This design was run with modified .lib files in place of the original ASAP7 PDK's. Gate delays, capacitances and power were changed (see the excerpt below), so these are not the results of the original ASAP7. The PDK's .lef, .gds and wire RC files are unchanged.

--- src/rtl/blackjack_round_controller_if.sv ---
// Signal bundle between the round controller and its environment
// (buttons, card generator, display/LED logic).
interface blackjack_round_controller_if;
    logic       start;
    logic       player_hit;
    logic       player_stand;
    logic [3:0] card_in;
    logic       gen_hit;
    logic [4:0] player_sum;
    logic [4:0] dealer_sum;
    logic [3:0] dealer_up;
    logic       player_turn;
    logic [1:0] result;
    logic       done;

    modport master (
        output start, player_hit, player_stand, card_in,
        input  gen_hit, player_sum, dealer_sum, dealer_up, player_turn, result, done
    );

    modport slave (
        input  start, player_hit, player_stand, card_in,
        output gen_hit, player_sum, dealer_sum, dealer_up, player_turn, result, done
    );
endinterface

--- src/rtl/blackjack_round_controller.sv ---
// Runs one blackjack round: deals four cards, runs the player turn from buttons,
// auto-plays the dealer and reports the outcome. All outputs are registered.
module blackjack_round_controller #(
    parameter int DEALER_STAND = 17,
    parameter int BJ_LIMIT     = 21
) (
    input logic                        clk,
    input logic                        rst,
    blackjack_round_controller_if.slave bus
);
    typedef enum logic [2:0] {IDLE, REQ, CAP, PLAYER, DEALER, DONE} state_t;

    state_t     state_reg;
    logic       gen_hit_reg;
    logic [4:0] player_sum_reg;
    logic [4:0] dealer_sum_reg;
    logic [2:0] player_aces_reg;
    logic [2:0] dealer_aces_reg;
    logic [3:0] dealer_up_reg;
    logic       player_turn_reg;
    logic [1:0] result_reg;
    logic       done_reg;
    logic [1:0] deal_idx_reg;
    logic       dealing_reg;
    logic       draw_dealer_reg;
    logic       hit_prev_reg;
    logic       stand_prev_reg;

    logic [3:0] card_clamped;
    logic       card_is_ace;
    logic       to_dealer;
    logic       hit_rise;
    logic       stand_rise;
    logic [4:0] hand_sum  [2];
    logic [2:0] hand_aces [2];
    logic [7:0] hand_add  [2];

    // Soft-ace fold: at most two 10-point reductions are ever needed per card.
    function automatic logic [7:0] add_card(input logic [4:0] sum, input logic [2:0] aces,
                                            input logic [3:0] card, input logic is_ace);
        logic [5:0] t;
        logic [2:0] a;
        t = {1'b0, sum} + {2'b00, card};
        a = aces + {2'b00, is_ace};
        for (int i = 0; i < 2; i++) begin
            if (t > 6'(BJ_LIMIT) && a != 3'd0) begin
                t = t - 6'd10;
                a = a - 3'd1;
            end
        end
        return {t[4:0], a};
    endfunction

    always_comb begin
        card_clamped = bus.card_in;
        if (bus.card_in < 4'd2)
            card_clamped = 4'd2;
        else if (bus.card_in > 4'd11)
            card_clamped = 4'd10;
    end

    assign card_is_ace = (bus.card_in == 4'd11);
    assign to_dealer   = dealing_reg ? deal_idx_reg[0] : draw_dealer_reg;
    assign hit_rise    = bus.player_hit & ~hit_prev_reg;
    assign stand_rise  = bus.player_stand & ~stand_prev_reg;

    assign hand_sum[0]  = player_sum_reg;
    assign hand_sum[1]  = dealer_sum_reg;
    assign hand_aces[0] = player_aces_reg;
    assign hand_aces[1] = dealer_aces_reg;

    // Index 0 is the player hand, index 1 the dealer hand.
    genvar gi;
    generate
        for (gi = 0; gi < 2; gi++) begin : g_hand
            assign hand_add[gi] = add_card(hand_sum[gi], hand_aces[gi], card_clamped, card_is_ace);
        end
    endgenerate

    always_ff @(posedge clk) begin
        if (rst) begin
            state_reg       <= IDLE;
            gen_hit_reg     <= 1'b0;
            player_sum_reg  <= '0;
            dealer_sum_reg  <= '0;
            player_aces_reg <= '0;
            dealer_aces_reg <= '0;
            dealer_up_reg   <= '0;
            player_turn_reg <= 1'b0;
            result_reg      <= 2'b00;
            done_reg        <= 1'b0;
            deal_idx_reg    <= '0;
            dealing_reg     <= 1'b0;
            draw_dealer_reg <= 1'b0;
            hit_prev_reg    <= 1'b0;
            stand_prev_reg  <= 1'b0;
        end else begin
            hit_prev_reg    <= bus.player_hit;
            stand_prev_reg  <= bus.player_stand;
            gen_hit_reg     <= 1'b0;
            player_turn_reg <= 1'b0;
            done_reg        <= 1'b0;
            case (state_reg)
                IDLE, DONE: begin
                    if (bus.start) begin
                        player_sum_reg  <= '0;
                        dealer_sum_reg  <= '0;
                        player_aces_reg <= '0;
                        dealer_aces_reg <= '0;
                        dealer_up_reg   <= '0;
                        result_reg      <= 2'b00;
                        deal_idx_reg    <= '0;
                        dealing_reg     <= 1'b1;
                        gen_hit_reg     <= 1'b1;
                        state_reg       <= REQ;
                    end else if (state_reg == DONE) begin
                        done_reg <= 1'b1;
                    end
                end
                REQ: state_reg <= CAP;
                CAP: begin
                    if (to_dealer)
                        {dealer_sum_reg, dealer_aces_reg} <= hand_add[1];
                    else
                        {player_sum_reg, player_aces_reg} <= hand_add[0];
                    if (dealing_reg && deal_idx_reg == 2'd1)
                        dealer_up_reg <= card_clamped;
                    if (dealing_reg && deal_idx_reg != 2'd3) begin
                        deal_idx_reg <= deal_idx_reg + 2'd1;
                        gen_hit_reg  <= 1'b1;
                        state_reg    <= REQ;
                    end else if (dealing_reg || !draw_dealer_reg) begin
                        dealing_reg     <= 1'b0;
                        player_turn_reg <= 1'b1;
                        state_reg       <= PLAYER;
                    end else begin
                        state_reg <= DEALER;
                    end
                end
                PLAYER: begin
                    if (player_sum_reg > 5'(BJ_LIMIT)) begin
                        result_reg <= 2'b10;
                        done_reg   <= 1'b1;
                        state_reg  <= DONE;
                    end else if (player_sum_reg == 5'(BJ_LIMIT) || stand_rise) begin
                        state_reg <= DEALER;
                    end else if (hit_rise) begin
                        draw_dealer_reg <= 1'b0;
                        gen_hit_reg     <= 1'b1;
                        state_reg       <= REQ;
                    end else begin
                        player_turn_reg <= 1'b1;
                    end
                end
                DEALER: begin
                    if (dealer_sum_reg < 5'(DEALER_STAND)) begin
                        draw_dealer_reg <= 1'b1;
                        gen_hit_reg     <= 1'b1;
                        state_reg       <= REQ;
                    end else begin
                        done_reg  <= 1'b1;
                        state_reg <= DONE;
                        if (dealer_sum_reg > 5'(BJ_LIMIT) || player_sum_reg > dealer_sum_reg)
                            result_reg <= 2'b01;
                        else if (player_sum_reg == dealer_sum_reg)
                            result_reg <= 2'b11;
                        else
                            result_reg <= 2'b10;
                    end
                end
                default: state_reg <= IDLE;
            endcase
        end
    end

    assign bus.gen_hit     = gen_hit_reg;
    assign bus.player_sum  = player_sum_reg;
    assign bus.dealer_sum  = dealer_sum_reg;
    assign bus.dealer_up   = dealer_up_reg;
    assign bus.player_turn = player_turn_reg;
    assign bus.result      = result_reg;
    assign bus.done        = done_reg;
endmodule

--- src/flat_wrapper.sv ---
// flat-port wrapper written by rule: the top's interface ports become plain ports
module blackjack_round_controller_flat 
#(
    parameter int DEALER_STAND = 17,
    parameter int BJ_LIMIT     = 21
)
  (clk, rst, bus_start, bus_player_hit, bus_player_stand, bus_card_in, bus_gen_hit, bus_player_sum, bus_dealer_sum, bus_dealer_up, bus_player_turn, bus_result, bus_done);
  blackjack_round_controller_if bus_i ();
  input logic clk;
  input logic rst;
  input wire logic [$bits(bus_i.start)-1:0] bus_start;
  input wire logic [$bits(bus_i.player_hit)-1:0] bus_player_hit;
  input wire logic [$bits(bus_i.player_stand)-1:0] bus_player_stand;
  input wire logic [$bits(bus_i.card_in)-1:0] bus_card_in;
  output wire logic [$bits(bus_i.gen_hit)-1:0] bus_gen_hit;
  output wire logic [$bits(bus_i.player_sum)-1:0] bus_player_sum;
  output wire logic [$bits(bus_i.dealer_sum)-1:0] bus_dealer_sum;
  output wire logic [$bits(bus_i.dealer_up)-1:0] bus_dealer_up;
  output wire logic [$bits(bus_i.player_turn)-1:0] bus_player_turn;
  output wire logic [$bits(bus_i.result)-1:0] bus_result;
  output wire logic [$bits(bus_i.done)-1:0] bus_done;
  assign bus_i.start = bus_start;
  assign bus_i.player_hit = bus_player_hit;
  assign bus_i.player_stand = bus_player_stand;
  assign bus_i.card_in = bus_card_in;
  assign bus_gen_hit = bus_i.gen_hit;
  assign bus_player_sum = bus_i.player_sum;
  assign bus_dealer_sum = bus_i.dealer_sum;
  assign bus_dealer_up = bus_i.dealer_up;
  assign bus_player_turn = bus_i.player_turn;
  assign bus_result = bus_i.result;
  assign bus_done = bus_i.done;
  blackjack_round_controller #(.DEALER_STAND(DEALER_STAND), .BJ_LIMIT(BJ_LIMIT)) u_core (.clk(clk), .rst(rst), .bus(bus_i));
endmodule
--- config.mk ---
export PLATFORM = asap7
export DESIGN_NAME = blackjack_round_controller_flat
export DESIGN_NICKNAME = d
export VERILOG_FILES = /design/src/rtl/blackjack_round_controller_if.sv /design/src/rtl/blackjack_round_controller.sv /design/src/flat_wrapper.sv
export SDC_FILE = /design/constraint.sdc
export NUM_CORES = 1
export LEC_CHECK = 0
export BC_NLDM_LIB_FILES = /design/modified/asap7sc7p5t_AO_RVT_FF_nldm_211120.lib /design/modified/asap7sc7p5t_INVBUF_RVT_FF_nldm_220122.lib /design/modified/asap7sc7p5t_OA_RVT_FF_nldm_211120.lib /design/modified/asap7sc7p5t_SIMPLE_RVT_FF_nldm_211120.lib /design/modified/asap7sc7p5t_SEQ_RVT_FF_nldm_220123.lib
export BUFFER_PORTS_ARGS = -buffer_cell BUFx2_ASAP7_75t_R
export CAP_MARGIN = 20
export CORE_MARGIN = 1
export CORE_UTILIZATION = 60
export CORNER = BC
export CTS_BUF_LIST = BUFx8_ASAP7_75t_R
export CTS_CLUSTER_SIZE = 10
export DETAILED_ROUTE_END_ITERATION = 10
export PLACE_DENSITY = 0.79
export SYNTH_ARGS = -nofsm -noshare
export SYNTH_HDL_FRONTEND = slang
export SYNTH_SLANG_ARGS = --single-unit
--- constraint.sdc ---
# times in ps, capacitances in fF
create_clock -name clk -period 655 [get_ports clk]
set_input_delay 65.5 -clock clk [delete_from_list [all_inputs] [get_ports clk]]
set_output_delay 65.5 -clock clk [all_outputs]
set_load 0.5 [all_outputs]
--- asap7_excerpts/config.mk ---
# From asap7/config.mk (excerpt)
# The design's config.mk overrides what is set with ?=.
export DONT_USE_CELLS          = *x1p*_ASAP7* *xp*_ASAP7*
export DONT_USE_CELLS          += SDF* ICG*
export PLACE_DENSITY ?= 0.60
export MIN_ROUTING_LAYER       ?= M2
export MIN_CLK_ROUTING_LAYER   ?= M4
export MAX_ROUTING_LAYER       ?= M7
--- asap7_excerpts/tech.lef ---
# From asap7/lef/asap7_tech_1x_201209.lef (excerpt)
LAYER M2
  TYPE ROUTING ;
  DIRECTION HORIZONTAL ;
  WIDTH 0.018 ;
  PITCH 0.045 0.036 ;
END M2
LAYER M3
  TYPE ROUTING ;
  DIRECTION VERTICAL ;
  PITCH 0.036 ;
  WIDTH 0.018 ;
END M3
LAYER M4
  TYPE ROUTING ;
  DIRECTION HORIZONTAL ;
  PITCH 0.048 ;
  WIDTH 0.024 ;
END M4
LAYER M5
  TYPE ROUTING ;
  DIRECTION VERTICAL ;
  PITCH 0.048 ;
  WIDTH 0.024 ;
END M5
LAYER M6
  TYPE ROUTING ;
  DIRECTION HORIZONTAL ;
  PITCH 0.064 ;
  WIDTH 0.032 ;
END M6
LAYER M7
  TYPE ROUTING ;
  DIRECTION VERTICAL ;
  PITCH 0.064 ;
  WIDTH 0.032 ;
  TYPE ROUTING ;
  DIRECTION VERTICAL ;
END M7
# From asap7/lef/asap7sc7p5t_28_R_1x_220121a.lef (excerpt)
SITE asap7sc7p5t
  CLASS CORE ;
  SIZE 0.054 BY 0.270 ;
END asap7sc7p5t
--- asap7_excerpts/setRC.tcl ---
# From asap7/setRC.tcl (excerpt)
# Resistance in kohm and capacitance in fF, per um of wire. Final timing uses extracted values instead.
set_layer_rc -layer M2 -resistance 4.62311E-02 -capacitance 1.84542E-01
set_layer_rc -layer M3 -resistance 3.63251E-02 -capacitance 1.53955E-01
set_layer_rc -layer M4 -resistance 2.03083E-02 -capacitance 1.89434E-01
set_layer_rc -layer M5 -resistance 1.93005E-02 -capacitance 1.71593E-01
set_layer_rc -layer M6 -resistance 1.18619E-02 -capacitance 1.76146E-01
set_layer_rc -layer M7 -resistance 1.25311E-02 -capacitance 1.47030E-01
set_wire_rc -signal -resistance 3.23151E-02 -capacitance 1.73323E-01
set_wire_rc -clock -resistance 5.13971E-02 -capacitance 1.44549E-01
--- asap7_excerpts/modified/cells.lib ---
/* Modified .lib (not the original ASAP7 values) */
/* An excerpt, not the whole library; the values are the modified ones that the flow read. Cells:
   for some kinds of gate, the type with the most instances after synthesis of the first run. Some
   cells of the worst setup path after synthesis of the first run are included. Delay tables are
   given for some arcs of that path, cut to the rows and columns near its slews and loads. Of an
   arc's conditions, only those that set its delay on the path are kept. The other tables are
   samples, cut to their first index points. All files have the units and conditions of the first.
   Everything else is left out. */
/* /design/modified/asap7sc7p5t_AO_RVT_FF_nldm_211120.lib (modified) */
library (asap7sc7p5t_AO_RVT_FF_nldm_211120) {
  delay_model : table_lookup;
  capacitive_load_unit (1,ff);
  leakage_power_unit : "1pW";
  time_unit : "1ps";
  voltage_unit : "1V";
  nom_voltage : 0.77;
  lu_table_template (delay_template_7x7_x1) {
    variable_1 : input_net_transition;
    variable_2 : total_output_net_capacitance;
  }
  power_lut_template (power_template_7x7_x1) {
    variable_1 : input_transition_time;
    variable_2 : total_output_net_capacitance;
  }
  cell (AO21x1_ASAP7_75t_R) {
    area : 0.08748;
    leakage_power () {
      value : 85.2957;
    }
    pin (Y) {
      direction : output;
      function : "(A1 * A2) + (B)";
      internal_power () {
        related_pin : "B";
        when : "(!A1 * !A2)";
        rise_power (power_template_7x7_x1) {
          index_1 ("5, 10");
          index_2 ("0.72, 1.44");
          values ( \
            "0.118335, 0.123902", \
            "0.112653, 0.117234" \
          );
        }
      }
    }
    pin (A1) {
      direction : input;
      capacitance : 0.440206;
      rise_capacitance : 0.440206;
      fall_capacitance : 0.434234;
    }
    pin (A2) {
      direction : input;
      capacitance : 0.450263;
      rise_capacitance : 0.450263;
      fall_capacitance : 0.450141;
    }
    pin (B) {
      direction : input;
      capacitance : 0.450469;
      rise_capacitance : 0.445041;
      fall_capacitance : 0.450469;
    }
  }
  cell (AO221x1_ASAP7_75t_R) {
    area : 0.1458;
    pin (Y) {
      direction : output;
      function : "(A1 * A2) + (B1 * B2) + (C)";
      timing () {
        related_pin : "C";
        timing_sense : positive_unate;
        timing_type : combinational;
        when : "(A1 * !A2 * !B1 * !B2)";
        cell_rise (delay_template_7x7_x1) {
          index_1 ("5, 10");
          index_2 ("0.72, 1.44");
          values ( \
            "13.4807, 15.7211", \
            "15.1117, 17.3482" \
          );
        }
      }
    }
    pin (A1) {
      direction : input;
      capacitance : 0.372323;
      rise_capacitance : 0.366985;
      fall_capacitance : 0.372323;
    }
    pin (A2) {
      direction : input;
      capacitance : 0.348051;
      rise_capacitance : 0.346031;
      fall_capacitance : 0.348051;
    }
    pin (B1) {
      direction : input;
      capacitance : 0.405009;
      rise_capacitance : 0.404999;
      fall_capacitance : 0.405009;
    }
    pin (B2) {
      direction : input;
      capacitance : 0.381686;
      rise_capacitance : 0.381686;
      fall_capacitance : 0.378083;
    }
    pin (C) {
      direction : input;
      capacitance : 0.379433;
      rise_capacitance : 0.373948;
      fall_capacitance : 0.379433;
    }
  }
}
/* /design/modified/asap7sc7p5t_INVBUF_RVT_FF_nldm_220122.lib (modified) */
library (asap7sc7p5t_INVBUF_RVT_FF_nldm_211120) {
  lu_table_template (delay_template_7x7_x1) {
    variable_1 : input_net_transition;
    variable_2 : total_output_net_capacitance;
  }
  cell (BUFx2_ASAP7_75t_R) {
    area : 0.0729;
    leakage_power () {
      value : 56.5361;
    }
    pin (Y) {
      direction : output;
      function : "A";
    }
    pin (A) {
      direction : input;
      capacitance : 0.513567;
      rise_capacitance : 0.513567;
      fall_capacitance : 0.513268;
    }
  }
  cell (BUFx6f_ASAP7_75t_R) {
    area : 0.1458;
    pin (Y) {
      direction : output;
      function : "A";
      timing () {
        related_pin : "A";
        timing_sense : positive_unate;
        timing_type : combinational;
        cell_fall (delay_template_7x7_x1) {
          index_1 ("5, 10, 20");
          index_2 ("5.76, 11.52, 23.04");
          values ( \
            "18.0785, 21.8058, 28.418", \
            "20.3784, 24.1332, 30.7321", \
            "24.5952, 28.2812, 34.8764" \
          );
        }
      }
    }
    pin (A) {
      direction : input;
      capacitance : 1.18651;
      rise_capacitance : 1.18651;
      fall_capacitance : 1.18336;
    }
  }
  cell (INVx1_ASAP7_75t_R) {
    area : 0.04374;
    leakage_power () {
      value : 27.3976;
    }
    pin (Y) {
      direction : output;
      function : "!A";
      timing () {
        related_pin : "A";
        timing_sense : negative_unate;
        timing_type : combinational;
        cell_rise (delay_template_7x7_x1) {
          index_1 ("80, 160");
          index_2 ("0.72, 1.44");
          values ( \
            "25.3757, 33.888", \
            "34.8378, 46.1376" \
          );
        }
      }
    }
    pin (A) {
      direction : input;
      capacitance : 0.540136;
      rise_capacitance : 0.540106;
      fall_capacitance : 0.540136;
    }
  }
}
/* /design/modified/asap7sc7p5t_OA_RVT_FF_nldm_211120.lib (modified) */
library (asap7sc7p5t_OA_RVT_FF_nldm_211120) {
  lu_table_template (delay_template_7x7_x1) {
    variable_1 : input_net_transition;
    variable_2 : total_output_net_capacitance;
  }
  power_lut_template (power_template_7x7_x1) {
    variable_1 : input_transition_time;
    variable_2 : total_output_net_capacitance;
  }
  cell (OA21x2_ASAP7_75t_R) {
    area : 0.10206;
    leakage_power () {
      value : 120.761;
    }
    pin (Y) {
      direction : output;
      function : "(A1 * B) + (A2 * B)";
      timing () {
        related_pin : "A1";
        timing_sense : positive_unate;
        timing_type : combinational;
        cell_rise (delay_template_7x7_x1) {
          index_1 ("40, 80, 160");
          index_2 ("1.44, 2.88, 5.76");
          values ( \
            "30.039, 33.2516, 38.7238", \
            "36.8584, 40.1145, 45.5394", \
            "45.5907, 49.1163, 54.7275" \
          );
        }
      }
      internal_power () {
        related_pin : "B";
        when : "(!A1 * A2)";
        rise_power (power_template_7x7_x1) {
          index_1 ("5, 10");
          index_2 ("1.44, 2.88");
          values ( \
            "0.194568, 0.203572", \
            "0.189281, 0.197688" \
          );
        }
      }
    }
    pin (A1) {
      direction : input;
      capacitance : 0.525603;
      rise_capacitance : 0.518602;
      fall_capacitance : 0.525603;
    }
    pin (A2) {
      direction : input;
      capacitance : 0.551216;
      rise_capacitance : 0.551216;
      fall_capacitance : 0.551158;
    }
    pin (B) {
      direction : input;
      capacitance : 0.540873;
      rise_capacitance : 0.540873;
      fall_capacitance : 0.534864;
    }
  }
}
/* /design/modified/asap7sc7p5t_SIMPLE_RVT_FF_nldm_211120.lib (modified) */
library (asap7sc7p5t_SIMPLE_RVT_FF_nldm_250407) {
  lu_table_template (delay_template_7x7) {
    variable_1 : input_net_transition;
    variable_2 : total_output_net_capacitance;
  }
  cell (AND2x2_ASAP7_75t_R) {
    area : 0.08748;
    pin (Y) {
      direction : output;
      function : "(A * B)";
      timing () {
        related_pin : "A";
        timing_sense : positive_unate;
        timing_type : combinational;
        cell_rise (delay_template_7x7) {
          index_1 ("10, 20");
          index_2 ("1.44, 2.88");
          values ( \
            "15.7947, 18.3276", \
            "17.5584, 20.1048" \
          );
        }
      }
    }
    pin (A) {
      direction : input;
      capacitance : 0.41849;
      rise_capacitance : 0.41849;
      fall_capacitance : 0.410135;
    }
    pin (B) {
      direction : input;
      capacitance : 0.426988;
      rise_capacitance : 0.426343;
      fall_capacitance : 0.426988;
    }
  }
  cell (AND3x1_ASAP7_75t_R) {
    area : 0.08748;
    cell_leakage_power : 71.5754;
    leakage_power () {
      value : 71.5754;
    }
    pin (Y) {
      direction : output;
      function : "(A * B * C)";
    }
    pin (A) {
      direction : input;
      capacitance : 0.483458;
      rise_capacitance : 0.482792;
      fall_capacitance : 0.483458;
    }
    pin (B) {
      direction : input;
      capacitance : 0.453211;
      rise_capacitance : 0.453211;
      fall_capacitance : 0.444944;
    }
    pin (C) {
      direction : input;
      capacitance : 0.477609;
      rise_capacitance : 0.477609;
      fall_capacitance : 0.468774;
    }
  }
  cell (FAx1_ASAP7_75t_R) {
    area : 0.20412;
    cell_leakage_power : 95.9838;
    leakage_power () {
      value : 95.9838;
    }
    pin (CON) {
      direction : output;
      function : "(!A * !B) + (!A * !CI) + (!B * !CI)";
    }
    pin (SN) {
      direction : output;
      function : "(A * B * !CI) + (A * !B * CI) + (!A * B * CI) + (!A * !B * !CI)";
      timing () {
        related_pin : "CI";
        timing_sense : non_unate;
        timing_type : combinational;
        cell_fall (delay_template_7x7) {
          index_1 ("10, 20, 40");
          index_2 ("2.88, 5.76");
          values ( \
            "86.1972, 142.381", \
            "90.9947, 147.278", \
            "100.702, 157.234" \
          );
        }
      }
    }
    pin (A) {
      direction : input;
      capacitance : 1.73679;
      rise_capacitance : 1.73679;
      fall_capacitance : 1.73519;
    }
    pin (B) {
      direction : input;
      capacitance : 1.90568;
      rise_capacitance : 1.9029;
      fall_capacitance : 1.90568;
    }
    pin (CI) {
      direction : input;
      capacitance : 1.4036;
      rise_capacitance : 1.40168;
      fall_capacitance : 1.4036;
    }
  }
  cell (NAND2x1_ASAP7_75t_R) {
    area : 0.08748;
    cell_leakage_power : 94.1994;
    leakage_power () {
      value : 94.1994;
    }
    pin (Y) {
      direction : output;
      function : "(!A) + (!B)";
      timing () {
        related_pin : "B";
        timing_sense : negative_unate;
        timing_type : combinational;
        cell_rise (delay_template_7x7) {
          index_1 ("5, 10, 20, 40");
          index_2 ("0.72, 1.44");
          values ( \
            "5.79354, 7.73024", \
            "7.2576, 9.22224", \
            "9.34297, 11.9412", \
            "12.3966, 15.8007" \
          );
        }
      }
    }
    pin (A) {
      direction : input;
      capacitance : 0.798445;
      rise_capacitance : 0.798445;
      fall_capacitance : 0.773529;
    }
    pin (B) {
      direction : input;
      capacitance : 0.799607;
      rise_capacitance : 0.798416;
      fall_capacitance : 0.799607;
    }
  }
  cell (NOR2x1_ASAP7_75t_R) {
    area : 0.08748;
    cell_leakage_power : 35.3221;
    leakage_power () {
      value : 35.3221;
    }
    pin (Y) {
      direction : output;
      function : "(!A * !B)";
    }
    pin (A) {
      direction : input;
      capacitance : 0.860658;
      rise_capacitance : 0.831673;
      fall_capacitance : 0.860658;
    }
    pin (B) {
      direction : input;
      capacitance : 0.87231;
      rise_capacitance : 0.87231;
      fall_capacitance : 0.870762;
    }
  }
  cell (NOR2x2_ASAP7_75t_R) {
    area : 0.1458;
    pin (Y) {
      direction : output;
      function : "(!A * !B)";
      timing () {
        related_pin : "B";
        timing_sense : negative_unate;
        timing_type : combinational;
        cell_fall (delay_template_7x7) {
          index_1 ("10, 20, 40");
          index_2 ("1.44, 2.88, 5.76");
          values ( \
            "11.5313, 14.6988, 20.3389", \
            "14.296, 18.4848, 25.1949", \
            "17.995, 23.4402, 32.2126" \
          );
        }
      }
    }
    pin (A) {
      direction : input;
      capacitance : 1.66556;
      rise_capacitance : 1.61064;
      fall_capacitance : 1.66556;
    }
    pin (B) {
      direction : input;
      capacitance : 1.759;
      rise_capacitance : 1.759;
      fall_capacitance : 1.75566;
    }
  }
  cell (OR3x1_ASAP7_75t_R) {
    area : 0.08748;
    cell_leakage_power : 91.0084;
    leakage_power () {
      value : 91.0084;
    }
    pin (Y) {
      direction : output;
      function : "(A) + (B) + (C)";
      timing () {
        related_pin : "A";
        timing_sense : positive_unate;
        timing_type : combinational;
        cell_fall (delay_template_7x7) {
          index_1 ("10, 20, 40");
          index_2 ("0.72, 1.44");
          values ( \
            "20.5767, 23.3104", \
            "23.6245, 26.3559", \
            "28.3905, 31.2146" \
          );
        }
      }
    }
    pin (A) {
      direction : input;
      capacitance : 0.549104;
      rise_capacitance : 0.549104;
      fall_capacitance : 0.548072;
    }
    pin (B) {
      direction : input;
      capacitance : 0.515077;
      rise_capacitance : 0.505226;
      fall_capacitance : 0.515077;
    }
    pin (C) {
      direction : input;
      capacitance : 0.542865;
      rise_capacitance : 0.531857;
      fall_capacitance : 0.542865;
    }
  }
  cell (XNOR2x2_ASAP7_75t_R) {
    area : 0.16038;
    cell_leakage_power : 175.976;
    leakage_power () {
      value : 175.976;
    }
    pin (Y) {
      direction : output;
      function : "(A * B) + (!A * !B)";
      timing () {
        related_pin : "A";
        timing_sense : non_unate;
        timing_type : combinational;
        cell_rise (delay_template_7x7) {
          index_1 ("5, 10");
          index_2 ("1.44, 2.88, 5.76");
          values ( \
            "33.1765, 36.8043, 43.3176", \
            "35.0251, 38.6616, 45.1683" \
          );
        }
      }
    }
    pin (A) {
      direction : input;
      capacitance : 0.822502;
      rise_capacitance : 0.817631;
      fall_capacitance : 0.822502;
    }
    pin (B) {
      direction : input;
      capacitance : 0.770898;
      rise_capacitance : 0.770898;
      fall_capacitance : 0.697845;
    }
  }
}
/* /design/modified/asap7sc7p5t_SEQ_RVT_FF_nldm_220123.lib (modified) */
library (asap7sc7p5t_SEQ_RVT_FF_nldm_220123) {
  lu_table_template (delay_template_7x7) {
    variable_1 : input_net_transition;
    variable_2 : total_output_net_capacitance;
  }
  power_lut_template (passive_power_template_7x1) {
    variable_1 : input_transition_time;
  }
  cell (DFFHQNx1_ASAP7_75t_R) {
    area : 0.2916;
    leakage_power () {
      value : 135.628;
    }
    pin (QN) {
      direction : output;
      function : "IQN";
      timing () {
        related_pin : "CLK";
        timing_sense : non_unate;
        timing_type : rising_edge;
        cell_rise (delay_template_7x7) {
          index_1 ("5, 10");
          index_2 ("0.72, 1.44, 2.88");
          values ( \
            "50.6324, 55.6293, 63.7993", \
            "52.9917, 57.929, 66.1083" \
          );
        }
      }
    }
    pin (CLK) {
      direction : input;
      capacitance : 0.354967;
      rise_capacitance : 0.351865;
      fall_capacitance : 0.354967;
      internal_power () {
        when : "(!D * !QN)";
        fall_power (passive_power_template_7x1) {
          index_1 ("5, 10, 20");
          values ( \
            "0.58395, 0.579237, 0.575042" \
          );
        }
      }
    }
    pin (D) {
      direction : input;
      capacitance : 0.422518;
      rise_capacitance : 0.422518;
      fall_capacitance : 0.421094;
    }
    ff (IQN,IQNN) {
      clocked_on : "CLK";
      next_state : "!D";
    }
  }
}
The following results are with the modified .lib, not the original.
After elaboration in Yosys (flattened, before gate mapping)
Cells that the tools add are included.

Equality and inequality tests: 24. $add $sub $neg: 13. Multiplexer cells: 67. Reductions and logical operators: 27. Bitwise logic cells: 4. Magnitude comparators: 10.

Operators by type and width (number): $mux W3 (14); $mux W5 (5); $gt A6 B5 Y1 const B (4); $mux W1 (24); $pmux W5 S2 (2); $mux W4 (4); $pmux W3 S5 (1); $reduce_bool A3 Y1 (5); $ne A2 B1 Y1 const B (7); $ne A2 B2 Y1 const B (7); $add A5 B4 Y6 (2); $mux W6 (2); $pmux W3 S2 (2); $reduce_and A3 Y1 (4); $sub A3 B1 Y3 const B (4); $sub A6 B4 Y6 const B (2); $gt A5 B5 Y1 const B (2); $mux W2 (5); $sub A5 B4 Y5 const B (2); $pmux W4 S2 (1); $reduce_and A4 Y1 (2); $add A3 B1 Y3 (2); $eq A3 B2 Y1 const B (2); $eq A3 B3 Y1 const B (2); 26 further kinds (38).

Output and inout bits: 19. Word-level logic and storage cells: 160. Register bits after elaboration: 34. Input bits: 9.

Longest topological paths before layout
Gate-level depths: netlist of the first run.

Word-level depth: 12. Depth in mapped cells: 18.

Least setup slack after synthesis of the first run
Ideal clock, no wire load.

Kind: input to register. From: in bus_card_in[2]. To: reg u_core.player_sum_reg[3] (netlist: u_core.bus.player_sum[3]). Cell stages on the path: 16. Slack: 154.9 ps. Path buffers: 3. Data arrival time: 477.6 ps. Cells stage by stage: BUFx6f -> BUFx4f -> OR3x1 -> AND3x1 -> NAND2x1 -> FAx1 -> INVx1 -> OA21x2 -> AO31x2 -> AND2x2 -> NOR2x2 -> NAND2x2 -> OA21x2 -> AND4x1 -> AO221x1 -> BUFx2.

Cells in the longest elaborated chain, start to end: 12.

Ends and longest elaborated chain: start, declared (RTL line flat_wrapper.sv:14) `input wire logic [$bits(bus_i.card_in)-1:0] bus_card_in;`; $gt A4 B4 Y1 (RTL line blackjack_round_controller.sv:58) `else if (bus.card_in > 4'd11)`; $mux W4 (RTL line blackjack_round_controller.sv:58); $mux W4 (RTL line blackjack_round_controller.sv:56) `if (bus.card_in < 4'd2)`; $add A5 B4 Y6 (RTL line blackjack_round_controller.sv:43) `t = {1'b0, sum} + {2'b00, card};`; $gt A6 B5 Y1 (RTL line blackjack_round_controller.sv:46) `if (t > 6'(BJ_LIMIT) && a != 3'd0) begin`; $logic_and A1 B1 Y1 (RTL line blackjack_round_controller.sv:46); $mux W6 or $mux W3 (tied branches) (RTL line blackjack_round_controller.sv:46); $gt A6 B5 Y1 or $reduce_bool A3 Y1 (tied branches) (RTL line blackjack_round_controller.sv:46); $logic_and A1 B1 Y1 (RTL line blackjack_round_controller.sv:46); $mux W5 * (RTL line blackjack_round_controller.sv:46); $mux W5 * (RTL line blackjack_round_controller.sv:122) `if (to_dealer)`; $pmux W5 S2 * (RTL line blackjack_round_controller.sv:103) `case (state_reg)`; end signal, assigned (RTL line blackjack_round_controller.sv:125) `{player_sum_reg, player_aces_reg} <= hand_add[0];`; end, declared (RTL line blackjack_round_controller.sv:15) `logic [4:0] player_sum_reg;`.

Mark *: on every way between the ends. The rest lies on a longest branch, timed or not. The select of a mux whose other input is x is not followed. A chain may end at the register's enable or synchronous reset.

Final worst setup path of the first run
From: in bus_card_in[3]. To: reg u_core.player_aces_reg[1].

Cells in the longest elaborated chain, start to end: 12.

Ends and longest elaborated chain: $gt A4 B4 Y1 (RTL line blackjack_round_controller.sv:58); $mux W4 (RTL line blackjack_round_controller.sv:58); $mux W4 (RTL line blackjack_round_controller.sv:56); $add A5 B4 Y6 (RTL line blackjack_round_controller.sv:43); $gt A6 B5 Y1 (RTL line blackjack_round_controller.sv:46); $logic_and A1 B1 Y1 (RTL line blackjack_round_controller.sv:46); $mux W6 or $mux W3 (tied branches) (RTL line blackjack_round_controller.sv:46); $gt A6 B5 Y1 or $reduce_bool A3 Y1 (tied branches) (RTL line blackjack_round_controller.sv:46); $logic_and A1 B1 Y1 (RTL line blackjack_round_controller.sv:46); $mux W3 * (RTL line blackjack_round_controller.sv:46); $mux W3 * (RTL line blackjack_round_controller.sv:122); $pmux W3 S2 * (RTL line blackjack_round_controller.sv:103); end signal, assigned (RTL line blackjack_round_controller.sv:125); end, declared (RTL line blackjack_round_controller.sv:17) `logic [2:0] player_aces_reg;`.

Marks and branches as above.

Cells and area after synthesis of the first run, for the excerpt's cell types
Instances and area: INVx1 (number 50, area of all instances 2.187 um^2); AO21x1 (number 44, area of all instances 3.849 um^2); DFFHQNx1 (number 34, area of all instances 9.914 um^2); OA21x2 (number 30, area of all instances 3.062 um^2); NAND2x1 (number 27, area of all instances 2.362 um^2); NOR2x1 (number 27, area of all instances 2.362 um^2); OR3x1 (number 26, area of all instances 2.274 um^2); AND3x1 (number 19, area of all instances 1.662 um^2); AND2x2 (number 18, area of all instances 1.575 um^2); BUFx2 (number 16, area of all instances 1.166 um^2); XNOR2x2 (number 13, area of all instances 2.085 um^2); BUFx6f (number 5, area of all instances 0.729 um^2); AO221x1 (number 3, area of all instances 0.437 um^2); NOR2x2 (number 3, area of all instances 0.437 um^2); FAx1 (number 2, area of all instances 0.408 um^2); types not in the excerpt (32) (number 131, area of all instances 16.155 um^2); total (number 448, area of all instances 50.666 um^2).

Cell delays on the worst setup path before layout of the first run
Ideal clock, no wire load.

Kind: input to register. Input arrival: 65.5 ps.

Arc by arc: BUFx6f (pins A to Y, edge in and out fall to fall, input transition 0.0 ps, fanout 8, load 6.37 fF, cell delay 16.2 ps, output arrival 81.7 ps); BUFx4f (pins A to Y, edge in and out fall to fall, input transition 11.9 ps, fanout 10, load 5.75 fF, cell delay 23.5 ps, output arrival 105.2 ps); OR3x1 (pins A to Y, edge in and out fall to fall, input transition 14.4 ps, fanout 2, load 1.43 fF, cell delay 24.6 ps, output arrival 129.8 ps); AND3x1 (pins B to Y, edge in and out fall to fall, input transition 13.0 ps, fanout 4, load 2.57 fF, cell delay 18.2 ps, output arrival 148.0 ps); NAND2x1 (pins B to Y, edge in and out fall to rise, input transition 15.0 ps, fanout 1, load 1.40 fF, cell delay 10.5 ps, output arrival 158.4 ps); FAx1 (pins CI to SN, edge in and out rise to fall, input transition 14.9 ps, fanout 5, load 3.72 fF, cell delay 104.9 ps, output arrival 263.3 ps); INVx1 (pins A to Y, edge in and out fall to rise, input transition 98.9 ps, fanout 3, load 1.30 fF, cell delay 35.1 ps, output arrival 298.4 ps); OA21x2 (pins A1 to Y, edge in and out rise to rise, input transition 43.5 ps, fanout 1, load 0.81 fF, cell delay 29.2 ps, output arrival 327.6 ps); AO31x2 (pins A3 to Y, edge in and out rise to rise, input transition 9.7 ps, fanout 5, load 2.61 fF, cell delay 18.6 ps, output arrival 346.3 ps); AND2x2 (pins A to Y, edge in and out rise to rise, input transition 14.3 ps, fanout 3, load 2.77 fF, cell delay 18.9 ps, output arrival 365.2 ps); NOR2x2 (pins B to Y, edge in and out rise to fall, input transition 12.5 ps, fanout 5, load 4.01 fF, cell delay 18.0 ps, output arrival 383.1 ps); NAND2x2 (pins A to Y, edge in and out fall to rise, input transition 25.0 ps, fanout 7, load 5.46 fF, cell delay 18.4 ps, output arrival 401.6 ps); OA21x2 (pins A2 to Y, edge in and out rise to rise, input transition 22.9 ps, fanout 2, load 1.26 fF, cell delay 24.2 ps, output arrival 425.8 ps); AND4x1 (pins D to Y, edge in and out rise to rise, input transition 10.5 ps, fanout 1, load 0.37 fF, cell delay 21.0 ps, output arrival 446.8 ps); AO221x1 (pins C to Y, edge in and out rise to rise, input transition 8.5 ps, fanout 1, load 0.51 fF, cell delay 14.0 ps, output arrival 460.8 ps); BUFx2 (pins A to Y, edge in and out rise to rise, input transition 8.6 ps, fanout 1, load 0.42 fF, cell delay 16.7 ps, output arrival 477.6 ps).

Data arrival time: 477.6 ps. Data required time: 632.4 ps. Slack: 154.9 ps.

The following results are with the modified .lib, not the original.
==> metrics.md, run 1 <==
| Metric | Value |
|---|---|
| Max IR drop VDD | 1570 uV |
| Area of placed instances | 52.0 um^2 |
| Cell repeated most along the worst path | AOI21x1 |
| Fraction of registers with async set/reset | 0% |
| Post-CTS Hold Buffers | 0 |
| P_int | 0.133 mW |
| Combinational Power Share | 32.5% |
| # clock sinks | 34 |
| Initial Utilization | 62.3% |
| Max frequency | 2.00 GHz |
| Pins over their slew limit | 0 |
| Skew-Pair Late Insertion Delay | 49 ps |
| Grt ovf | 0 |
| Die Height | 11.2 um |
| RSZ-0062 raised after global routing | false |
| Crit. End Element | flop |
| Fin area | 53.1 um^2 |
| Setup CP Type | in -> reg |
| GP Congestion | 0.579 |
| GRT Overall Usage | 9.97% |
| Area growth, synth to finish | 4.89% |
| Mapped Avg Cell Area | 0.113 um^2 |
| I/O pin cnt | 28 |
| TNS Setup | 0 ps |
| Layout Cells excl Fill | 520 |
| Clock skew | 2.49 ps |
| Worst setup SP type | primary input |
| Die area | 125 um^2 |
| Crit-path cells | BUFx2 > INVx2 > NAND2x1 > AOI21x1 > FAx1 > INVx1 > OA21x2 > AO31x2 > AND2x2 > AND3x1 > NOR2x1 > OR4x1 > OA22x2 > AOI21x1 |
| PortBufs | 27 |
| Mapped Area | 50.7 um^2 |
| Setup WS pre-CTS | 98.7 ps |
| Root Driver | BUFx8 |
| Post-DP HPWL | 778 um |
| CP max FO | 15 |
| Total power | 0.192 mW |
| Fraction of power spent switching nets | 30.8% |
| Placed insts | 513 |
| Register area share after synthesis | 19.6% |
| Clock Pin Slew Worst Setup and Hold Paths | 13 ps |
| Data required time of the worst path | 685 ps |
| Post-synth top flop | DFFHQNx1 |
| Cells after synthesis | 448 |
| Drt wl/cell | 1.93 um |
| Drt initial violations | 101 |
| Synth cell types | 47 |
| Post-CTS Resized | 0 |
| Share of cells above drive strength 1 | 32.8% |
| Die width | 11.2 um |
| Router iterations before antenna repair | 4 |
| Fillers | 445 |
| Flops & latches, synth | 34 |
| Period utilization | 76.2% |
| Final WS setup | 156 ps |
| Wirelength, routed | 1010 um |
| Worst Tran Pin Value | 197 ps |
| DRC viols | 0 |
| Clk pwr share | 30.9% |
| Crit path buffers/inverters | 3 |
| Ys Warns | 1 |
| Post-CTS setup repair buffer count | 0 |
| Worst path max stage delay | 138 ps |
| Total vias in the final route | 3,854 |
| Net Sw Power | 0.0592 mW |
| Htree depth | 2 |
| Cell area power density | 3620 nW/um^2 |
| Critical path's slowest cell | FAx1 |
| Clock buffer depth | 2 |
| Tmin final | 499 ps |
| Net Count, Synth | 459 |
| Slew HR | 38.3% |
| Min Hold Slack | 27.3 ps |
| Antenna Cells | 0 |
| Crit path DAT | 529 ps |
| Setup violations, final | 0 |
| Largest net degree at the start of global routing | 21 |
| Most common cell after layout, fill and taps aside | INVx1 |
| Commonest non-fill, non-tap cells in the layout | INVx1 (50), AO21x1 (44), DFFHQNx1 (34), OA21x2 (30) |
| Num rows | 33 |
| Maxcap violations | 0 |
| Leakage Power | 36.6 nW |
| Hold Path Class | in -> reg |
| Top Family by Delay on Critical Path | adder cells |
| CTS tree | done |
| Sequential share of power | 36.6% |
| Outcome | finished, final reports clean |
| DRT antenna net count | 0 |
| Layout Utilization | 65.4% |
| Core Area | 81.3 um^2 |
| Via-to-Cell Ratio | 7.41 |
| Final Hold Fails | 0 |
| First-pass GRT wire length | 1640 um |
| Nets | 465 |
| Total CTS buffers | 5 |
| Number of global-route vias before repair | 3,459 |
-- Yosys cell counts (all sizes together) (2+ instances only) --
library cell	instances	share of area [%]
NOR2	30	5.5
AO21	45	7.8
AOI211	4	1.4
XOR2	2	0.63
OR4	7	1.4
OR3	26	4.5
AND3	19	3.3
OAI22	2	0.58
FA	2	0.81
AND2	19	3.4
AOI21	18	4.1
OA211	8	1.8
AND4	12	2.4
DFFHQN	34	20
BUF	28	5.0
AO31	6	2.8
AO33	2	0.58
NAND2	30	5.5
INV	58	5.3
OR2	12	2.1
AO32	3	0.72
OA21	30	6.0
OAI21	14	3.2
XNOR2	19	6.2
AO22	2	0.55
OA22	4	1.2
AO221	3	0.86
NOR3	2	0.63
-- worst register-to-register path: cells and delay by family (launching register included) --
| kind | cells | stage delay [ps] |
|---|---|---|
| flip-flops | 1 | 79 |
| AO/OA/AOI/OAI | 4 | 123 |
| XOR/XNOR | 1 | 24 |
| buffers and inverters | 1 | 31 |
| AND/OR/NAND/NOR | 3 | 71 |
| adder cells (fa/ha/maj) | 1 | 152 |
-- cells by family after synthesis --
logic type / count (synthesis) / synth area share, %
AND/OR/NAND/NOR: 160 / 29.5
buffers and inverters: 86 / 10.3
adder cells (fa/ha/maj): 3 / 1.06
XOR/XNOR: 21 / 6.82
flip-flops: 34 / 19.6
AO/OA/AOI/OAI: 144 / 32.7
-- routing by layer --
metal | share of wire, % | track usage, % | vias to the layer above | wire (um)
M2 | 40 | 24.6 | 2068 | 406
M3 | 48 | 19.6 | 226 | 483
M4 | 9.6 | 2.27 | 19 | 96
M6 | 0 | 0 | 0 | 0
M7 | 0 | 0 | - | 0
M5 | 1.9 | 1.69 | 0 | 19
M1 | - | - | 1541 | -
-- area by class of cell --
| class | instances | area, um^2 | area share [%] |
|---|---|---|---|
| Timing Repair Buffer | 27 | 1.97 | 3.70 |
| Inverter | 58 | 2.67 | 5.02 |
| Tap cell | 66 | 1.92 | 3.62 |
| Multi-Input combinational cell | 328 | 35.5 | 66.9 |
| Clock buffer | 6 | 1.05 | 1.98 |
| Clock inverter | 1 | 0.0729 | 0.137 |
| Sequential cell | 34 | 9.91 | 18.7 |
-- path summary, 6_finish.rpt --
path,from,endpoint,slack [ps],cells past startpoint
max,bus_card_in[3],u_core.player_aces_reg[1],156,14
min,bus_player_stand,u_core.stand_prev_reg,27,2
max reg2reg,u_core.bus.dealer_sum[0],u_core.dealer_aces_reg[0],158,10
min reg2reg,u_core.draw_dealer_reg,u_core.draw_dealer_reg,60,1
-- power groups by stage --
stage                     clock [mW]  sequential, mW  combinational (mW)
after floorplan                    0          0.0701              0.0576
after global placement             0          0.0723              0.0613
after detailed placement           0          0.0722              0.0618
after CTS                     0.0600          0.0703              0.0620
after global routing          0.0624          0.0706              0.0651
final                         0.0595          0.0703              0.0624
No activity file was read; power rests on OpenSTA's default activity.
==> run 2: changes to the inputs <==
==> constraint.sdc (replaced) <==
# times in ps, capacitances in fF
create_clock -name clk -period 465 [get_ports clk]
set_input_delay 46.5 -clock clk [delete_from_list [all_inputs] [get_ports clk]]
set_output_delay 46.5 -clock clk [all_outputs]
set_load 0.5 [all_outputs]
The following results are with the modified .lib, not the original.
==> metrics.md, run 2 (synthesis gave the netlist of run 1 again) <==
| Metric | Value |
|---|---|
| Commonest non-fill, non-tap cells in the layout | INVx1 (51), AO21x1 (44), DFFHQNx1 (34), OA21x2 (30) (was INVx1 (50), AO21x1 (44), DFFHQNx1 (34), OA21x2 (30)) |
| Largest net degree at the start of global routing | 21 (unchanged) |
| Skew-Pair Late Insertion Delay | 48 ps (was 49 ps) |
| Die Height | 11.2 um (unchanged) |
| Htree depth | 2 (unchanged) |
| Root Driver | BUFx8 (unchanged) |
| Max IR drop VDD | 2070 uV (was 1570 uV) |
| Max frequency | 2.38 GHz |
| Grt ovf | 0 (unchanged) |
| Post-CTS setup repair buffer count | 0 (unchanged) |
| Reg2reg end | u_core.dealer_aces_reg[0] (unchanged) |
| Setup violations, final | 0 (unchanged) |
| GRT Overall Usage | 10.0% (was 9.97%) |
| Wirelength, routed | 1010 um (about the same) |
| Most common cell after layout, fill and taps aside | INVx1 (unchanged) |
| Area growth, synth to finish | 8.34% (was 4.89%) |
| Drt initial violations | 82 (was 101) |
| Initial Utilization | 62.3% (unchanged) |
| Total power | 0.275 mW (was 0.192 mW) |
| GP Congestion | 0.574 (was 0.579) |
| Pins over their slew limit | 0 (unchanged) |
| Slew HR | 65.3% (was 38.3%) |
| Router iterations before antenna repair | 4 (unchanged) |
| Final Hold Fails | 0 (unchanged) |
| CP Capture Point | u_core.dealer_aces_reg[0] (was u_core.player_aces_reg[1]) |
| Antenna Cells | 0 (unchanged) |
| Layout Utilization | 67.5% (was 65.4%) |
| PortBufs | 27 (unchanged) |
| Hold Path Class | in -> reg (unchanged) |
| Core Area | 81.3 um^2 (unchanged) |
| Via-to-Cell Ratio | 7.43 (was 7.41) |
| Number of global-route vias before repair | 3,534 (was 3,459) |
| Critical path's slowest cell | DFFHQNx1 (was FAx1) |
| Worst path depth | 12 (was 14) |
| Share of cells above drive strength 1 | 35.4% (was 32.8%) |
| Die area | 125 um^2 (unchanged) |
| Register Area | 9.91 um^2 (unchanged) |
| RSZ-0062 raised after global routing | false (unchanged) |
| Leakage Power | 37.9 nW (was 36.6 nW) |
| Clock skew | 1.91 ps (was 2.49 ps) |
| Crit. End Element | flop (unchanged) |
| Period utilization | 90.5% |
| Crit path DAT | 451 ps (was 529 ps) |
| # clock sinks | 34 (unchanged) |
| Clock buffer depth | 2 (unchanged) |
| DRC viols | 0 (unchanged) |
| Top Family by Delay on Critical Path | XOR/XNOR gates (was adder cells) |
| Crit path from | u_core.bus.dealer_sum[0] (was bus_card_in[3]) |
| DRT antenna net count | 0 (unchanged) |
| Crit-path cells | INVx2 > NAND2x1 > FAx1 > XNOR2x1 > XNOR2x2 > AO21x1 > OR3x1 > OA211x2 > AO21x2 > XNOR2x1 > OR3x1 > AOI21x1 (was BUFx2 > INVx2 > NAND2x1 > AOI21x1 > FAx1 > INVx1 > OA21x2 > AO31x2 > AND2x2 > AND3x1 > NOR2x1 > OR4x1 > OA22x2 > AOI21x1) |
| I/O pin cnt | 28 (unchanged) |
| Die width | 11.2 um (unchanged) |
| Post-CTS Resized | 0 (unchanged) |
| Worst r2r path cells | 12 (was 10) |
| Total CTS buffers | 5 (unchanged) |
| Cell area power density | 5020 nW/um^2 (was 3620 nW/um^2) |
| Fillers | 433 (was 445) |
| Worst setup SP type | flop (was primary input) |
| Worst path max stage delay | 59 ps (was 138 ps) |
| Worst Tran Pin Value | 111 ps (was 197 ps) |
| First-pass GRT wire length | 1660 um (was 1640 um) |
| Maxcap violations | 0 (unchanged) |
| Post-CTS Hold Buffers | 0 (unchanged) |
| Multi-input logic area | 35.6 um^2 (was 35.5 um^2) |
| CP max FO | 7 (was 15) |
| Nets | 484 (was 465) |
| Clock Pin Slew Worst Setup and Hold Paths | 13 ps (about the same) |
| Crit path buffers/inverters | 1 (was 3) |
| Total vias in the final route | 4,012 (was 3,854) |
| CTS tree | done (unchanged) |
| Outcome | finished, final reports clean (unchanged) |
| Num rows | 33 (unchanged) |
| Setup CP Type | reg -> reg (was in -> reg) |
| Drt wl/cell | 1.87 um (was 1.93 um) |
| Data required time of the worst path | 496 ps (was 685 ps) |
| Post-DP HPWL | 806 um (was 778 um) |
| RR Startpoint | u_core.bus.dealer_sum[0] (unchanged) |
| R2r setup slk | 44 ps (was 158 ps) |
| Tmin final | 421 ps |
run 2: changes by cell type in the layout (fill, tap and decap cells not counted), sizes merged:
cell | before | now
BUF | 33 | 52
INV | 59 | 60
run 2: metrics by stage:
step	setup TNS [ps]	hold slack (ps)	instance area, um^2	instances	setup WS [ps]
finish	0	8.16	54.9	540	44.2
global route	0	7.36	54.9	540	33.9
CTS	0	8.44	54.9	540	45.5
detailed placement	0	60.6	53.7	532	14.5
global placement	0	60.6	53.7	532	19.8
floorplan	-7.87	44.1	51.1	448	-4.45
run 2: per-layer routing:
layer | track usage, % | routed length, um
M2 | 23.6 | 376
M3 | 20.7 | 503
M4 | 2.63 | 117
M5 | 1.21 | 11
M6 | 0 | 0
M7 | 0 | 0
run 2: how the worst min path moves through the flow:
| stage | startpoint | to | slack (ps) | cells past startpoint |
|---|---|---|---|---|
| after global routing | bus_player_stand | u_core.stand_prev_reg | 7 | 2 |
| final | bus_player_stand | u_core.stand_prev_reg | 8 | 2 |
| after global placement | u_core.draw_dealer_reg | u_core.draw_dealer_reg | 61 | 1 |
| after floorplan | bus_player_hit | u_core.hit_prev_reg | 44 | 1 |
| after detailed placement | u_core.draw_dealer_reg | u_core.draw_dealer_reg | 61 | 1 |
| after CTS | bus_player_stand | u_core.stand_prev_reg | 8 | 2 |
run 2: layout make-up:
cell class | count | area share, %
clock buffers | 6 | 1.91
flip-flops and latches | 34 | 18.1
inverters | 58 | 4.86
well taps | 66 | 3.51
repair buffers | 46 | 6.61
clock inverters | 2 | 0.186
multi-input cells | 328 | 64.9
run 2: report_power, final:
group          internal, mW  switching [mW]
combinational        0.0458          0.0474
clock                0.0521          0.0319
sequential           0.0930         0.00514
==> run 3: changes to the inputs <==
--- a/config.mk
+++ b/config.mk
@@ -6,7 +6,7 @@
 export NUM_CORES = 1
 export LEC_CHECK = 0
 export BC_NLDM_LIB_FILES = /design/modified/asap7sc7p5t_AO_RVT_FF_nldm_211120.lib /design/modified/asap7sc7p5t_INVBUF_RVT_FF_nldm_220122.lib /design/modified/asap7sc7p5t_OA_RVT_FF_nldm_211120.lib /design/modified/asap7sc7p5t_SIMPLE_RVT_FF_nldm_211120.lib /design/modified/asap7sc7p5t_SEQ_RVT_FF_nldm_220123.lib
-export BUFFER_PORTS_ARGS = -buffer_cell BUFx2_ASAP7_75t_R
+export BUFFER_PORTS_ARGS = -buffer_cell BUFx4_ASAP7_75t_R
 export CAP_MARGIN = 20
 export CORE_MARGIN = 1
 export CORE_UTILIZATION = 60
The following results are with the modified .lib, not the original.
==> metrics.md, run 3 (synthesis gave the netlist of run 1 again) <==
| Metric | Value |
|---|---|
| WL M2 | 403 um (was 376 um) |
| Tmin final | 421 ps (about the same) |
| GP Congestion | 0.576 (was 0.574) |
| Multi-input logic area | 35.6 um^2 (unchanged) |
| Data required time of the worst path | 499 ps (was 496 ps) |
| Num rows | 33 (unchanged) |
| Setup CP Type | reg -> reg (unchanged) |
| Slew HR | 52.7% (was 65.3%) |
| I/O pin cnt | 28 (unchanged) |
| Commonest non-fill, non-tap cells in the layout | INVx1 (52), AO21x1 (44), DFFHQNx1 (34), OA21x2 (30) (was INVx1 (51), AO21x1 (44), DFFHQNx1 (34), OA21x2 (30)) |
| Die Height | 11.2 um (unchanged) |
| Antenna Cells | 0 (unchanged) |
| Post-CTS Resized | 0 (unchanged) |
| Max IR drop VDD | 1740 uV (was 2070 uV) |
| DRT antenna net count | 0 (unchanged) |
| CTS tree | done (unchanged) |
| Grt ovf | 0 (unchanged) |
| Root Driver | BUFx8 (unchanged) |
| Area growth, synth to finish | 8.98% (was 8.34%) |
| Fillers | 464 (was 433) |
| Placed insts | 528 (was 532) |
| CP max FO | 7 (unchanged) |
| Setup violations, final | 0 (unchanged) |
| Share of cells above drive strength 1 | 34.7% (was 35.4%) |
| Period utilization | 90.5% (about the same) |
| Clock buffer depth | 2 (unchanged) |
| Htree depth | 2 (unchanged) |
| Final Hold Fails | 0 (unchanged) |
| RSZ-0062 raised after global routing | false (unchanged) |
| WL M3 | 503 um (unchanged) |
| Worst path max stage delay | 60 ps (was 59 ps) |
| Total CTS buffers | 5 (unchanged) |
| Die area | 125 um^2 (unchanged) |
| Post-CTS Hold Buffers | 0 (unchanged) |
| Pins over their slew limit | 0 (unchanged) |
| Wirelength, routed | 1010 um (about the same) |
| Layout Cells excl Fill | 536 (was 540) |
| Setup WS pre-CTS | 3.54 ps (was 14.5 ps) |
| # clock sinks | 34 (unchanged) |
| Post-DP HPWL | 815 um (was 806 um) |
| Cell area power density | 4880 nW/um^2 (was 5020 nW/um^2) |
| Clock skew | 1.94 ps (was 1.91 ps) |
| DR WL M4 | 95 um (was 117 um) |
| Drt initial violations | 70 (was 82) |
| Crit path DAT | 454 ps (was 451 ps) |
| Max frequency | 2.38 GHz (about the same) |
| Layout Utilization | 67.9% (was 67.5%) |
| Most common cell after layout, fill and taps aside | INVx1 (unchanged) |
| Die width | 11.2 um (unchanged) |
| Outcome | finished, final reports clean (unchanged) |
| Worst setup SP type | flop (unchanged) |
| Post-CTS setup repair buffer count | 0 (unchanged) |
| Drt wl/cell | 1.89 um (was 1.87 um) |
| Total vias in the final route | 3,948 (was 4,012) |
| PortBufs | 27 (unchanged) |
| Skew-Pair Late Insertion Delay | 48 ps (about the same) |
| Worst Tran Pin Value | 151 ps (was 111 ps) |
| Crit-path cells | INVx2 > NAND2x1 > FAx1 > XNOR2x1 > XNOR2x2 > AO21x1 > OR3x1 > OA211x2 > AO21x2 > XNOR2x1 > OR3x1 > AOI21x1 (unchanged) |
| Router iterations before antenna repair | 4 (unchanged) |
| Clock Pin Slew Worst Setup and Hold Paths | 13 ps (about the same) |
| DRC viols | 0 (unchanged) |
| Hold Path Class | in -> reg (unchanged) |
| Initial Utilization | 62.3% (unchanged) |
| Nets | 480 (was 484) |
| Total power | 0.269 mW (was 0.275 mW) |
| First-pass GRT wire length | 1630 um (was 1660 um) |
| R2r setup slk | 44 ps (about the same) |
| Via-to-Cell Ratio | 7.37 (was 7.43) |
| Number of global-route vias before repair | 3,517 (was 3,534) |
| Maxcap violations | 0 (unchanged) |
| Critical path's slowest cell | DFFHQNx1 (unchanged) |
| Crit. End Element | flop (unchanged) |
| Final WS setup | 44.3 ps (was 44.2 ps) |
| Highest routing layer actually used | M5 (unchanged) |
| Register Area | 9.91 um^2 (unchanged) |
| GRT Overall Usage | 9.90% (was 10.0%) |
| Largest net degree at the start of global routing | 21 (unchanged) |
| Leakage Power | 38.3 nW (was 37.9 nW) |
| Core Area | 81.3 um^2 (unchanged) |
-- run 3: changes by cell type in the layout (fill, tap and decap cells not counted) --
cell   previous run  this run
BUFx4             0        27
INVx1            51        52
INVx2             8         7
BUFx8             6         5
BUFx3            19        15
BUFx2            27         0
INVx3             1         2
-- run 3: final timing paths --
check	end	cells past startpoint	start
worst max-delay path	u_core.dealer_aces_reg[0]	12	u_core.bus.dealer_sum[0]
worst min register to register	u_core.draw_dealer_reg	1	u_core.draw_dealer_reg
worst max register to register	u_core.dealer_aces_reg[0]	12	u_core.bus.dealer_sum[0]
worst min-delay path	u_core.stand_prev_reg	2	bus_player_stand
-- run 3: metal layers --
metal / track usage (%) / vias up
M1: - / 1569
M2: 23.7 / 2116
M3: 20.4 / 248
M4: 2.14 / 15
M5: 1.38 / 0
M6: 0 / 0
M7: 0 / -
-- run 3: per-stage QoR --
step | setup TNS, ps | hold WS, ps | instance area [um^2]
after global placement | 0 | 60.5 | 54.2
after global routing | 0 | 15.3 | 55.2
after CTS | 0 | 15.6 | 55.2
after detailed placement | 0 | 60.1 | 54.2
after floorplan | -7.87 | 44.1 | 51.1
final | 0 | 16.1 | 55.2
-- run 3: layout make-up --
| class | instances | share of cell area [%] |
|---|---|---|
| multi-input combinational | 328 | 64.5 |
| clock inverter | 3 | 0.290 |
| clock buffer | 5 | 1.58 |
| timing repair buffer | 42 | 7.37 |
| inverter | 58 | 4.83 |
| tap | 66 | 3.49 |
| sequential | 34 | 18.0 |
-- run 3: report_power, final --
part           internal (mW)  leakage, nW  switching, mW
combinational         0.0467         32.7         0.0474
sequential            0.0930         5.02        0.00513
clock                 0.0446        0.563         0.0326
-- run 3: critical path: cells and delay by family (launching register included) --
family	cells	cell delay, ps
compound gates	4	99
xor+xnor	3	113
fa+ha+maj	1	43
buf+inv	1	27
flops	1	60
simple gates	3	63
